## config.mk

```make
export PLATFORM = ihp-sg13g2
export DESIGN_NAME = driver_74hc165
export DESIGN_NICKNAME = d
export VERILOG_FILES = /design/src/rtl/driver_74hc165_pkg.sv /design/src/rtl/driver_74hc165_serial_slot_timer.sv /design/src/rtl/driver_74hc165.sv
export SDC_FILE = /design/constraint.sdc
export NUM_CORES = 1
export LEC_CHECK = 0
export ABC_AREA = 1
export BUFFER_PORTS_ARGS = -buffer_cell sg13g2_buf_2
export CAP_MARGIN = 20
export CORE_MARGIN = 22
export CORE_UTILIZATION = 50
export DETAILED_ROUTE_END_ITERATION = 6
export PLACE_DENSITY = 0.7
export SLEW_MARGIN = 20
export SYNTH_ARGS = -nofsm -noshare
export SYNTH_HDL_FRONTEND = slang
export SYNTH_SLANG_ARGS = --single-unit
```

## constraint.sdc

```tcl
create_clock -name clk -period 3.4 [get_ports clk]
set_input_delay 0.17 -clock clk [delete_from_list [all_inputs] [get_ports clk]]
set_output_delay 0.17 -clock clk [all_outputs]
set_load 0.02 [all_outputs]
```

## src/rtl/driver_74hc165_pkg.sv

```systemverilog
// Shared state encodings and default geometry for the 74HC165 panel-input scanner.
package driver_74hc165_pkg;

  localparam int DEF_WIDTH    = 16;
  localparam int DEF_HALF     = 2;
  localparam int DEF_LOAD_CYC = 2;
  localparam int NUM_CHAINS   = 4;
  localparam int CNT_W        = 16;

  typedef enum logic [2:0] {
    ST_IDLE   = 3'd0,
    ST_LOAD   = 3'd1,
    ST_SETTLE = 3'd2,
    ST_SHIFT  = 3'd3,
    ST_DONE   = 3'd4
  } state_e;

endpackage

```

## src/rtl/driver_74hc165_serial_slot_timer.sv

```systemverilog
// Bit-slot timing for the serial shift phase: phase/slot counters, registered SRCLK,
// mid-slot sample strobe and last-slot flag.
module driver_74hc165_serial_slot_timer #(
  parameter int WIDTH = 16,
  parameter int HALF  = 2
) (
  input  logic clk,
  input  logic resetn,
  input  logic active_i,
  input  logic active_nxt_i,
  output logic srclk_o,
  output logic sample_o,
  output logic last_slot_o
);

  localparam int PH_W  = $clog2(2 * HALF);
  localparam int BIT_W = $clog2(WIDTH);

  logic [PH_W-1:0]  ph_q, ph_d;
  logic [BIT_W-1:0] bit_q, bit_d;
  logic             srclk_q, srclk_d;
  logic             slot_end;

  assign slot_end = active_i && (ph_q == PH_W'(2 * HALF - 1));

  // Counters sit at zero outside SHIFT so the first slot starts cleanly.
  always_comb begin
    ph_d  = '0;
    bit_d = '0;
    if (active_i) begin
      ph_d  = slot_end ? '0 : ph_q + 1'b1;
      bit_d = slot_end ? bit_q + 1'b1 : bit_q;
    end
  end

  // SRCLK is registered against next-cycle phase so it lines up with ph_q.
  assign srclk_d = active_nxt_i && (ph_d >= PH_W'(HALF));

  always_ff @(posedge clk) begin
    if (!resetn) begin
      ph_q    <= '0;
      bit_q   <= '0;
      srclk_q <= 1'b0;
    end else begin
      ph_q    <= ph_d;
      bit_q   <= bit_d;
      srclk_q <= srclk_d;
    end
  end

  assign srclk_o     = srclk_q;
  assign sample_o    = active_i && (ph_q == PH_W'(HALF - 1));
  assign last_slot_o = slot_end && (bit_q == BIT_W'(WIDTH - 1));

endmodule

```

## src/rtl/driver_74hc165.sv

```systemverilog
// Scans four daisy-chained 74HC165 chains into parallel words.
// Optional DRIVER_74HC165_DEBOUNCE_EN: publish a chain only when two successive frames agree.
module driver_74hc165
  import driver_74hc165_pkg::*;
#(
  parameter int WIDTH    = DEF_WIDTH,
  parameter int HALF     = DEF_HALF,
  parameter int LOAD_CYC = DEF_LOAD_CYC
) (
  input  logic             clk,
  input  logic             resetn,
  input  logic             scan_en,
  input  logic             QH_0,
  input  logic             QH_1,
  input  logic             QH_2,
  input  logic             QH_3,
  output logic             SH_LD_N,
  output logic             SRCLK,
  output logic [WIDTH-1:0] data_0,
  output logic [WIDTH-1:0] data_1,
  output logic [WIDTH-1:0] data_2,
  output logic [WIDTH-1:0] data_3,
  output logic             data_valid
);

  state_e                               state_q, state_d;
  logic [CNT_W-1:0]                     cnt_q, cnt_d;
  logic [NUM_CHAINS-1:0]                qh_q;
  logic [NUM_CHAINS-1:0][WIDTH-1:0]     sr_q;
  logic [NUM_CHAINS-1:0][WIDTH-1:0]     data_q, data_d;
  logic                                 sh_ld_n_q, sh_ld_n_d;
  logic                                 valid_q, valid_d;
  logic                                 shift_act, shift_nxt, done_nxt;
  logic                                 sample, last_slot;
`ifdef DRIVER_74HC165_DEBOUNCE_EN
  logic [NUM_CHAINS-1:0][WIDTH-1:0]     cand_q, cand_d;
`endif

  always_ff @(posedge clk) begin
    if (!resetn) qh_q <= '0;
    else         qh_q <= {QH_3, QH_2, QH_1, QH_0};
  end

  // State register
  always_ff @(posedge clk) begin
    if (!resetn) begin
      state_q <= ST_IDLE;
      cnt_q   <= '0;
    end else begin
      state_q <= state_d;
      cnt_q   <= cnt_d;
    end
  end

  // Next-state logic
  always_comb begin
    state_d = state_q;
    cnt_d   = '0;
    unique case (state_q)
      ST_IDLE:   if (scan_en) state_d = ST_LOAD;
      ST_LOAD:   if (cnt_q == CNT_W'(LOAD_CYC - 1)) state_d = ST_SETTLE;
                 else cnt_d = cnt_q + 1'b1;
      ST_SETTLE: if (cnt_q == CNT_W'(HALF - 1)) state_d = ST_SHIFT;
                 else cnt_d = cnt_q + 1'b1;
      ST_SHIFT:  if (last_slot) state_d = ST_DONE;
      ST_DONE:   state_d = scan_en ? ST_LOAD : ST_IDLE;
      default:   state_d = ST_IDLE;
    endcase
  end

  assign shift_act = (state_q == ST_SHIFT);
  assign shift_nxt = (state_d == ST_SHIFT);
  assign done_nxt  = (state_d == ST_DONE);

  driver_74hc165_serial_slot_timer #(
    .WIDTH (WIDTH),
    .HALF  (HALF)
  ) u_timer (
    .clk          (clk),
    .resetn       (resetn),
    .active_i     (shift_act),
    .active_nxt_i (shift_nxt),
    .srclk_o      (SRCLK),
    .sample_o     (sample),
    .last_slot_o  (last_slot)
  );

  always_ff @(posedge clk) begin
    if (!resetn) begin
      sr_q <= '0;
    end else if (sample) begin
      for (int k = 0; k < NUM_CHAINS; k++)
        sr_q[k] <= {sr_q[k][WIDTH-2:0], qh_q[k]};
    end
  end

  // Output logic: computed from next state so the pins are plain flops and the
  // publish lands in the DONE cycle itself, together with data_valid.
  always_comb begin
    sh_ld_n_d = (state_d != ST_LOAD);
    data_d    = data_q;
    valid_d   = 1'b0;
`ifdef DRIVER_74HC165_DEBOUNCE_EN
    cand_d    = cand_q;
    if (done_nxt) begin
      for (int k = 0; k < NUM_CHAINS; k++) begin
        cand_d[k] = sr_q[k];
        // A chain counts as updated only when a confirmed word differs from what is shown.
        if (sr_q[k] == cand_q[k] && sr_q[k] != data_q[k]) begin
          data_d[k] = sr_q[k];
          valid_d   = 1'b1;
        end
      end
    end
`else
    if (done_nxt) begin
      data_d  = sr_q;
      valid_d = 1'b1;
    end
`endif
  end

  always_ff @(posedge clk) begin
    if (!resetn) begin
      sh_ld_n_q <= 1'b1;
      valid_q   <= 1'b0;
      data_q    <= '0;
`ifdef DRIVER_74HC165_DEBOUNCE_EN
      cand_q    <= '0;
`endif
    end else begin
      sh_ld_n_q <= sh_ld_n_d;
      valid_q   <= valid_d;
      data_q    <= data_d;
`ifdef DRIVER_74HC165_DEBOUNCE_EN
      cand_q    <= cand_d;
`endif
    end
  end

  assign SH_LD_N    = sh_ld_n_q;
  assign data_valid = valid_q;
  assign data_0     = data_q[0];
  assign data_1     = data_q[1];
  assign data_2     = data_q[2];
  assign data_3     = data_q[3];

endmodule
```

* After elaboration in Yosys (flattened, before gate mapping)
Index checks and enable logic that the tools add are counted.
Operators by class: multiplexer cells 9, bitwise logic cells 2, div/mod/pow operators 0, shifts and indexed selects 0, multiply operators 0, $add $sub $neg 3, equal/unequal tests 11, reduce and logical (&&, ||, !) cells 8, order comparisons 1
Operator list (number):
- $add A16 B1 Y16 const B | 1
- $eq A16 B1 Y1 const B | 1
- $pmux W3 S5 | 1
- $mux W3 | 4
- $eq A3 B2 Y1 const B | 3
- $eq A3 B3 Y1 const B | 2
- $add A4 B1 Y4 const B | 1
- $eq A4 B4 Y1 const B | 1
- $logic_and A1 B1 Y1 | 4
- $mux W2 | 2
- $eq A3 B1 Y1 const B | 1
- $logic_not A3 Y1 | 1
- $ne A3 B1 Y1 const B | 1
- $reduce_or A3 Y1 | 1
- $add A2 B1 Y2 const B | 1
- $eq A2 B1 Y1 const B | 1
- $eq A2 B2 Y1 const B | 1
- $ge A2 B2 Y1 const B | 1
- $mux W1 | 2
- $not A1 Y1 | 2
- $reduce_and A2 Y1 | 1
- $reduce_or A2 Y1 | 1
Storage, ports and cells: logic and storage cells 50, bits in latches 0, RAM bits 0, memories 0, output and inout port bits 67, register bits after elaboration 160, ROM bits 0

* Longest topological paths before layout
Gate-level depths: netlist (run 1).
depth in word-level cells 7, mapped depth 11, gate-level depth less buffers 11

* By module
Synthesis (run 1) repeated with hierarchy kept, for this count alone.
Second synthesis, totals: cells, all modules 693, area total of the unflattened synthesis 12063.9 µm²
By module, submodules not included:
- driver_74hc165 | instances 1, cells each 650, area each 11434.3 µm², seq. area each 7446.3 µm²
- driver_74hc165_serial_slot_timer | instances 1, cells each 43, area each 629.6 µm², seq. area each 342.9 µm²

* Worst setup path before layout (run 1)
No wires, ideal clock.
path type reg-to-reg, start point register cnt_q[0], end point register cnt_q[15], slack 2.090 ns, cell stages (with the launch flop) 10, clock period less this slack 1.310 ns, arrival 1.191 ns, path through dfrbpq_1 nand2_2 nor3_2 nand4_1 nor3_2 nand4_1 nor3_2 nand2_2 nand2b_2 nor2b_2
Between the ends: cells in the longest elaborated chain, start to end 2
RTL lines:
- start: declaration | line driver_74hc165.sv:27 | logic [CNT_W-1:0] cnt_q, cnt_d;
- start signal: assignment | line driver_74hc165.sv:51 | cnt_q <= cnt_d;
- branches (longest 2 deep; another with $add A16 B1 Y16)
Several ways; the timed one is not identified. A chain may end at the register's enable or synchronous reset.

* Worst setup path in the final report (run 1)
start point register state_q[0], end point register data_q (netlist bit data_2[15])
Between the ends: cells in the longest elaborated chain, start to end 6
RTL lines:
- start: declaration | line driver_74hc165.sv:26 | state_e state_q, state_d;
- start signal: assignment | line driver_74hc165.sv:50 | state_q <= state_d;
- $eq A3 B2 Y1 | line driver_74hc165.sv:59, driver_74hc165.sv:71
- $logic_and A1 B1 Y1 | line driver_74hc165_serial_slot_timer.sv:24 | assign slot_end = active_i && (ph_q == PH_W'(2 * HALF - 1));
- $logic_and A1 B1 Y1 | line driver_74hc165_serial_slot_timer.sv:53 | assign last_slot_o = slot_end && (bit_q == BIT_W'(WIDTH - 1));
- $mux W3 | line driver_74hc165.sv:65 | ST_SHIFT: if (last_slot) state_d = ST_DONE;
- $pmux W3 S5 * | line driver_74hc165.sv:59 | unique case (state_q)
- $eq A3 B3 Y1 * | line driver_74hc165.sv:73 | assign done_nxt = (state_d == ST_DONE);
- end signal: assignment | line driver_74hc165.sv:134 | data_q <= data_d;
- end: declaration | line driver_74hc165.sv:30 | logic [NUM_CHAINS-1:0][WIDTH-1:0] data_q, data_d;
Every way passes the cells marked *; elsewhere a longest branch is shown, timed or not.

==> flow_metrics.py, run 1 <==
metrics = {
    "clock_network": {
        "worstSkewPairLatency_ps": 370,
        "cts_tree": "built",
        "cts_resized": 0,
        "clk_pin_slew_worst_paths_ps": 20,
        "htreeDepth": 5,
        "cts_sinks": 158,
        "cts.path.max_buffers": 3,
        "numCtsBuffers": 49,
        "clockRootBuffer": "buf_8",
    },
    "timing": {
        "slew_violations": 0,
        "fin_setup_tns_ps": 0,
        "max_freq_mhz": 508.9,
        "finalCritPeriodShare_pct": 57.80,
        "finalHoldViolations": 0,
        "rsz0062_at_grt": "false",
        "finClkSkew_ps": 5.188,
        "fanout_violations": 1,
        "slew_headroom_pct": 83.78,
        "setup_viol": 0,
        "tightest_slew_ps": 406.8,
        "period_minus_slack_ps": 1965,
    },
    "floorplan": {
        "tap_cells": 0,
        "fp.dieW_um": 197.2,
        "rows": 40,
        "core_um2": 23080,
        "die-area_um2": 38880,
        "die_height_um": 197.2,
        "start_util_pct": 50.83,
        "io_pins": 74,
    },
    "setup_path": {
        "r2r_cells": 12,
        "cp_data_required_time_ps": 3630,
        "start_kind": "flip-flop",
        "crit_start": "state_q[0]$_SDFF_PN0_",
        "r2r_start": "state_q[0]$_SDFF_PN0_",
        "crit_type": "reg2reg",
        "cp.arrival_ps": 2190,
        "worst-path-max-fanout": 8,
        "r2r_end": "data_2[15]$_SDFFE_PN0P_",
        "r2r_setup_slack_ps": 1430,
        "end_kind": "flip-flop",
    },
    "routing": {
        "drt-vias-per-instance": 5.246,
        "firstDrtPassIters": 4,
        "num_vias": 4942,
        "finalWirelength_mm": 20.25,
        "drt_iter0_markers": 225,
        "route.detailed.wl_per_inst_um": 21.49,
        "drc_errors": 0,
        "ant_nets": 0,
    },
    "global_routing": {
        "grt_max_degree": 17,
        "grt_pass1_vias": 5171,
        "antenna_found_initial": 0,
        "grt_pass1_wl_mm": 32.43,
        "grtUsageTotal_pct": 7.137,
        "grt_overflow_total": 0,
    },
    "power_and_ir_drop": {
        "total_power_uw": 4610,
        "swShare_pct": 14.44,
        "p_int_uw": 3944,
        "comb_power_share_pct": 1.8,
        "ir_drop_v": 0.006606,
        "p_leak_uw": 0.5833,
        "cellPowerDensity_nw_per_um2": 303.0,
        "p_seq_share_pct": 54.9,
        "power.share.clock_pct": 43.3,
        "switching_power_uw": 665.5,
    },
    "min_path": {
        "hp-class": "in2reg",
        "holdPathStages": 3,
        "hp-start": "scan_en",
        "hold_end": "state_q[0]$_SDFF_PN0_",
    },
    "synthesis": {
        "netlist_instances": 640,
        "postSynthAreaPerCell_um2": 18.33,
        "synthesis.area_um2": 11730,
        "yosysWarnings": 1,
        "ys_ff_latch": 158,
        "synth_ff_type": "dfrbpq_1",
        "synth_cell_type_count": 24,
        "ys_seq_area_share_pct": 65.98,
    },
    "finish": {
        "multi_input_area_um2": 3155,
        "drive_gt1_share_pct": 14.01,
        "fin_cells": 942,
        "final_util_pct": 65.92,
        "nets": 949,
        "antennaDiodeCount": 0,
        "register_area_um2": 7740,
        "fill_cells": 1123,
        "area_delta_synth_final_pct": 29.68,
        "fin_area_um2": 15210,
    },
    "outcome": {
        "failed_checks": "fanout limit",
        "status": "complete, but fails checks",
    },
    "placed_design": {
        "dpl.cell_count": 887,
        "gp_congestion": 0.5236,
        "io_buffers": 73,
        "dp_hpwl_mm": 15.41,
        "placed_area_um2": 13630,
    },
    "run": {
        "max_cap_violations": 0,
    },
}
## worst max-delay path by stage
stage	depth (start not counted)	slack (ps)	end
final	12	1430	data_2[15]$_SDFFE_PN0P_
after global routing	12	1230	data_2[0]$_SDFFE_PN0P_
after CTS	12	1410	data_2[15]$_SDFFE_PN0P_
after detailed placement	12	1440	data_2[15]$_SDFFE_PN0P_
after global placement	12	1600	data_2[2]$_SDFFE_PN0P_
after floorplan	9	2090	cnt_q[15]$_SDFF_PP0_
## cell usage in the layout, fill, tap and decap left out, types with 16 or more instances in the layout
cell type	synthesis	routed
dfrbpq_1	158	158
buf_16	0	16
nor3_1	19	19
buf_8	0	33
a21oi_1	130	130
inv_1	88	90
tiehi	1	158
buf_2	13	73
nor2_1	26	26
o21ai_1	131	131
buf_1	32	62
## cell type report
| cell class | instances | share of cell area [%] |
|---|---|---|
| clock buffer | 49 | 9.887 |
| clock inverter | 2 | 0.07156 |
| inverter | 88 | 3.148 |
| multi-input combinational | 348 | 20.74 |
| sequential | 158 | 50.88 |
| tie | 158 | 7.537 |
| timing repair buffer | 139 | 7.740 |
## cell families after synthesis
| logic type | synth area share, % |
|---|---|
| AND/OR/NAND/NOR | 6.372 |
| buffers and inverters | 7.068 |
| flip-flops | 65.98 |
| AO/OA/AOI/OAI | 20.40 |
| XOR/XNOR | 0.1237 |
| other | 0.06186 |
## synthesized netlist by cell type (3+ instances only)
library cell | instances | share of area, %
a21oi_1 | 130 | 10
buf_1 | 32 | 2.0
buf_2 | 13 | 1.0
dfrbpq_1 | 158 | 66
inv_1 | 88 | 4.1
nand2_1 | 13 | 0.80
nand3_1 | 3 | 0.23
nor2_1 | 26 | 1.6
nor2b_1 | 4 | 0.31
nor3_1 | 19 | 1.5
nor3_2 | 4 | 0.56
nor4_1 | 3 | 0.28
o21ai_1 | 131 | 10
## sequential cells by signal (all words and copies together), names as in the netlist, 4 cells and up
signal	flops
sr_q	64
cnt_q	16
data_0	16
data_1	16
data_2	16
data_3	16
qh_q	4
u_timer.bit_q	4
## power groups by stage
stage,Sequential [µW],Combinational [µW],Clock (µW)
detailed placement,2550,73.7,0
floorplan,2550,53.8,0
global placement,2550,70.8,0
finish,2530,80.7,2000
global route,2530,92.7,2100
CTS,2530,76.9,2020
## metal layers
metal | GRT usage [%] | wire, µm
Metal5 | 0 | 0
Metal4 | 0.01149 | 198
Metal3 | 10.72 | 8452
Metal2 | 18.74 | 11600
## timing repair
item                                   4_1_cts  5_1_grt
setup buffers                                0        0
endpoints found under the hold margin        4        0
hold buffers                                 4        0
## metrics by stage
stage / worst slack, ps / hold WS, ps
after CTS: 1407 / 31.18
after floorplan: 2090 / 253.1
after global placement: 1597 / 282.4
after detailed placement: 1443 / 287.4
after global routing: 1228 / 35.24
final: 1435 / 52.09
## worst max-delay path, cell delays in order (launching register included)
cell	delay [ps]
dfrbpq_1	200
inv_1	70
nor3_2	160
and2_1	140
nand2_1	80
nor2b_2	80
nand2_1	100
nor2_2	220
buf_1	210
buf_1	190
buf_1	190
o21ai_1	100
a21oi_1	100
Power figures use the tool's default switching activity.
==> run 2, diff against run 1 <==
PLACE_DENSITY = 0.72   (was 0.7)
clock period = 1.8 ns   (was 3.4 ns; I/O delays follow)
==> flow_metrics.py, run 2 (synthesized netlist as in run 1, its figures left out) <==
metrics = {
    "power_and_ir_drop": {
        "p_leak_uw": 0.5776,
        "p_seq_share_pct": 54.9,
        "comb_power_share_pct": 1.8,
        "ir_drop_v": 0.006371,
        "cellPowerDensity_nw_per_um2": 564.5,
        "p_int_uw": 7453,
        "swShare_pct": 14.43,
        "power.share.clock_pct": 43.3,
        "switching_power_uw": 1257,
        "total_power_uw": 8711,
    },
    "floorplan": {
        "die_height_um": 197.2,
        "io_pins": 74,
        "fp.dieW_um": 197.2,
        "start_util_pct": 50.83,
        "tap_cells": 0,
        "die-area_um2": 38880,
        "core_um2": 23080,
        "rows": 40,
    },
    "timing": {
        "setup_viol": 0,
        "tightest_slew_ps": 301.3,
        "hold_ws_ps": 246.9,
        "max_freq_mhz": 611.3,
        "finalHoldViolations": 0,
        "rsz0062_at_grt": "false",
        "slew_headroom_pct": 87.99,
        "slew_violations": 0,
        "fin_setup_tns_ps": 0,
        "period_minus_slack_ps": 1636,
        "fanout_violations": 1,
        "finClkSkew_ps": 12.97,
        "finalCritPeriodShare_pct": 90.88,
    },
    "finish": {
        "largest_register_ffs": 64,
        "fin_area_um2": 15430,
        "nets": 965,
        "largest_register": "sr_q",
        "fin_cells": 958,
        "area_delta_synth_final_pct": 31.52,
        "antennaDiodeCount": 0,
        "mostFrequentLayoutCells": "dfrbpq_1, tiehi, o21ai_1",
        "drive_gt1_share_pct": 14.61,
    },
    "routing": {
        "firstDrtPassIters": 4,
        "drt-vias-per-instance": 5.234,
        "num_vias": 5014,
        "dr_wl_metal3_mm": 8.393,
        "drc_errors": 0,
        "ant_nets": 0,
        "finalWirelength_mm": 19.69,
        "drt_iter0_markers": 209,
        "route.detailed.wl_per_inst_um": 20.55,
        "metal2_length_mm": 11.10,
        "metal4_length_um": 196,
    },
    "global_routing": {
        "grt_pass1_wl_mm": 32.03,
        "antenna_found_initial": 0,
        "grt_pass1_vias": 5201,
        "grt_overflow_total": 0,
        "grtUsageTotal_pct": 7.007,
        "grt_max_degree": 17,
    },
    "setup_path": {
        "cp.arrival_ps": 1880,
        "worst-path-max-fanout": 8,
        "end_kind": "flip-flop",
        "r2r_cells": 12,
        "cp_data_required_time_ps": 2040,
        "start_kind": "flip-flop",
        "crit_type": "reg2reg",
    },
    "min_path": {
        "holdPathStages": 4,
        "hp-class": "in2reg",
    },
    "placed_design": {
        "dp_hpwl_mm": 15.06,
        "dpl.cell_count": 900,
        "placed_area_um2": 13800,
        "io_buffers": 73,
        "gp_congestion": 0.5311,
    },
    "clock_network": {
        "cts.path.max_buffers": 3,
        "clockRootBuffer": "buf_8",
        "cts_sinks": 158,
        "clk_pin_slew_worst_paths_ps": 30,
        "numCtsBuffers": 49,
        "htreeDepth": 5,
        "cts_setup_buffers": 0,
        "cts_tree": "built",
        "worstSkewPairLatency_ps": 370,
    },
    "outcome": {
        "failed_checks": "fanout limit",
        "status": "complete, but fails checks",
    },
    "run": {
        "max_cap_violations": 0,
    },
}
-- run 2: changes by cell type in the layout (fill, tap and decap cells not counted) --
cell / delta
buf_2: +4
buf_1: +5
dlygate4sd3_1: +3
buf_8: +4
-- run 2: power groups by stage --
stage	combinational (µW)	clock [µW]	sequential (µW)
after floorplan	102	0	4820
after global placement	134	0	4820
after detailed placement	138	0	4820
after CTS	147	3820	4780
after global routing	178	3980	4780
final	155	3770	4780
-- run 2: path summary, 6_finish.rpt --
kind / start / end / slack, ps
max: state_q[1]$_SDFF_PN0_ / data_1[6]$_SDFFE_PN0P_ / 160
min: QH_2 / qh_q[2]$_SDFF_PN0_ / 250
max reg2reg: state_q[1]$_SDFF_PN0_ / data_1[6]$_SDFFE_PN0P_ / 160
min reg2reg: sr_q[31]$_SDFFE_PN0P_ / data_1[15]$_SDFFE_PN0P_ / 290
-- run 2: routing by layer --
layer / GRT usage [%] / vias up / part of all wire [%]
Metal1: - / 2752 / -
Metal2: 18.01 / 2205 / 56
Metal3: 10.83 / 57 / 43
Metal4: 0 / 0 / 1.0
Metal5: 0 / - / 0
-- run 2: cell type report --
cell class	instances	area (µm²)
Multi-Input combinational cell	348	3155
Timing Repair Buffer	155	1393
Clock buffer	49	1504
Clock inverter	2	10.89
Fill cell	1106	7650
Tie cell	158	1147
Sequential cell	158	7740
Inverter	88	479.0
-- run 2: timing repair --
item	in CTS	in global routing
hold buffers	7	0
setup endpoints to repair	0	1
resized for setup	0	1
hold endpoints to repair	7	0
-- run 2: critical path, stage by stage (launching register included) --
cell,delay [ps]
dfrbpq_1,200
inv_1,70
nor3_2,180
and2_1,140
nand2_1,80
nor2b_2,80
nand2_1,90
nor2_2,140
buf_8,120
buf_8,80
buf_1,150
o21ai_1,100
a21oi_1,80
-- run 2: stage by stage --
step / util, % / worst slack [ps]
2_1_floorplan: - / 489.8
3_3_place_gp: 59.76 / 279.4
3_5_place_dp: 59.79 / 152.1
4_1_cts: 66.85 / 132.8
5_1_grt: 66.86 / 3.844
6_report: 66.86 / 164.1
==> run 3, diff against run 2 <==
ABC_AREA = not set   (was 1)
PLACE_DENSITY = 0.71   (was 0.72)
==> flow_metrics.py, run 3 <==
metrics = {
    "clock_network": {
        "clockRootBuffer": "buf_8",
        "cts_sinks": 158,
        "cts_tree": "built",
        "cts_setup_buffers": 0,
        "worstSkewPairLatency_ps": 370,
        "numCtsBuffers": 49,
        "htreeDepth": 5,
        "clk_pin_slew_worst_paths_ps": 20,
        "cts.path.max_buffers": 3,
    },
    "power_and_ir_drop": {
        "total_power_uw": 8683,
        "p_int_uw": 7443,
        "switching_power_uw": 1239,
        "comb_power_share_pct": 1.5,
        "ir_drop_v": 0.01152,
        "cellPowerDensity_nw_per_um2": 523.9,
        "p_leak_uw": 0.7229,
        "p_seq_share_pct": 55.0,
        "power.share.clock_pct": 43.4,
        "swShare_pct": 14.27,
    },
    "floorplan": {
        "die-area_um2": 43210,
        "die_height_um": 207.9,
        "fp.dieW_um": 207.9,
        "rows": 43,
        "io_pins": 74,
        "tap_cells": 0,
        "core_um2": 26600,
        "start_util_pct": 50.47,
    },
    "synthesis": {
        "synth_cell_type_count": 31,
        "ys_ff_latch": 158,
        "synth.most_common_cell": "dfrbpq_1",
        "synth_top_area_cell": "dfrbpq_1",
        "postSynthAreaPerCell_um2": 19.29,
        "synth_ff_type": "dfrbpq_1",
        "ys_seq_area_share_pct": 57.64,
        "netlist_instances": 696,
        "synth_area_leaders": "dfrbpq_1, nand2b_1, a21oi_2, a21oi_1, nand2_1",
        "synth_common_cells": "dfrbpq_1, nand2b_1, nand2_1",
        "yosysWarnings": 1,
        "synthesis.area_um2": 13430,
        "yosysTopAreaCellShare_pct": 57.64,
    },
    "finish": {
        "fill_cells": 1354,
        "area_delta_synth_final_pct": 23.42,
        "fin_cells": 1015,
        "drive_gt1_share_pct": 22.96,
        "mostFrequentLayoutCells": "dfrbpq_1, tiehi, nand2b_1",
        "largest_register_ffs": 64,
        "largest_register": "sr_q",
        "antennaDiodeCount": 0,
        "nets": 1022,
    },
    "routing": {
        "finalWirelength_mm": 19.91,
        "route.detailed.wl_per_inst_um": 19.62,
        "num_vias": 5017,
        "firstDrtPassIters": 4,
        "drc_errors": 0,
        "drt-vias-per-instance": 4.943,
        "metal2_length_mm": 11.21,
        "dr_wl_metal3_mm": 8.326,
        "metal4_length_um": 376,
        "ant_nets": 0,
        "drt_iter0_markers": 203,
    },
    "placed_design": {
        "gp_congestion": 0.5060,
        "dp_hpwl_mm": 14.69,
        "dpl.cell_count": 954,
        "io_buffers": 73,
        "pre_cts_ws_ps": 390.4,
    },
    "timing": {
        "fin_setup_tns_ps": 0,
        "tightest_slew_ps": 449.0,
        "period_minus_slack_ps": 1405,
        "slew_headroom_pct": 82.09,
        "fanout_violations": 1,
        "finClkSkew_ps": 5.407,
        "fin_ws_ps": 395.2,
        "slew_violations": 0,
        "max_freq_mhz": 711.9,
        "setup_viol": 0,
        "rsz0062_at_grt": "false",
        "hold_ws_ps": 281.9,
        "finalCritPeriodShare_pct": 78.04,
        "finalHoldViolations": 0,
    },
    "setup_path": {
        "end_kind": "flip-flop",
        "start_kind": "flip-flop",
        "cp_data_required_time_ps": 2040,
        "cp.arrival_ps": 1650,
        "crit_type": "reg2reg",
        "worst-path-max-fanout": 8,
    },
    "outcome": {
        "failed_checks": "fanout limit",
        "status": "complete, but fails checks",
    },
    "run": {
        "max_cap_violations": 0,
    },
    "global_routing": {
        "grt_max_degree": 17,
        "grt_pass1_vias": 5322,
        "grt_overflow_total": 0,
        "antenna_found_initial": 0,
        "grtUsageTotal_pct": 6.383,
        "grt_pass1_wl_mm": 32.15,
    },
    "min_path": {
        "hp-class": "reg2reg",
    },
}
run 3: cell count changes after synthesis, moves of 15 or more:
cell,change
xnor2_1,+15
nand2b_1,+126
buf_1,-17
inv_1,-79
nand2_2,+48
o21ai_1,-131
a21oi_1,-52
a21oi_2,+54
nand2_1,+70
run 3: cell type report:
cell class	instances	area, µm²	area share [%]
flip-flops and latches	158	7740	46.70
clock buffers	49	1504	9.076
repair buffers	161	1413	8.529
multi-input cells	478	4708	28.41
tie cells	158	1147	6.919
clock inverters	2	10.89	0.06569
inverters	9	48.99	0.2956
run 3: path summary, 6_finish.rpt:
| check | start | to | slack (ps) | cells past startpoint |
|---|---|---|---|---|
| min reg2reg | qh_q[3]$_SDFF_PN0_ | sr_q[48]$_SDFFE_PN0P_ | 280 | 2 |
| max reg2reg | state_q[0]$_SDFF_PN0_ | data_0[6]$_SDFFE_PN0P_ | 400 | 8 |
| min | qh_q[3]$_SDFF_PN0_ | sr_q[48]$_SDFFE_PN0P_ | 280 | 2 |
| max | state_q[0]$_SDFF_PN0_ | data_0[6]$_SDFFE_PN0P_ | 400 | 8 |
run 3: logic make-up (layout without fill, tap and decap cells):
| kind of cell | Yosys count | count (layout) | synth area share [%] |
|---|---|---|---|
| other cells | 1 | 158 | 0.05405 |
| buf+inv | 59 | 221 | 7.242 |
| compound gates | 133 | 133 | 11.19 |
| xor+xnor | 21 | 21 | 2.270 |
| flops | 158 | 158 | 57.64 |
| simple gates | 324 | 324 | 21.61 |
run 3: power by group through the flow:
stage | registers, µW | clock network, µW | logic (µW)
3_5_place_dp | 4820 | 0 | 116
4_1_cts | 4780 | 3830 | 129
5_1_grt | 4780 | 4000 | 153
3_3_place_gp | 4820 | 0 | 116
6_report | 4780 | 3770 | 133
2_1_floorplan | 4820 | 0 | 98.0
run 3: through the flow:
stage               utilization (%)  area [µm²]
finish                        62.29       16570
global route                  62.29       16570
CTS                           62.29       16570
detailed placement            55.98       14890
global placement              55.98       14890
floorplan                         -       14570
run 3: what timing repair did:
item / CTS / global route
setup endpoints to repair: 0 / 0
hold buffers: 10 / 0
hold endpoints to repair: 6 / 0
gates resized for setup: 0 / 0
run 3: critical path: stages, from the launching register on:
cell and delay, ps:
dfrbpq_1 220, nand3b_1 200, nor2b_2 120, and2_1 140, buf_8 90, buf_2 120
buf_1 200, nand2b_1 130, a21oi_2 60
run 3: routing by layer:
metal / vias to the layer above / track usage (%) / share of wire [%]
Metal4: 0 / 0 / 1.9
Metal5: - / 0 / 0
Metal1: 2870 / - / -
Metal3: 43 / 9.873 / 42
Metal2: 2104 / 16.40 / 56
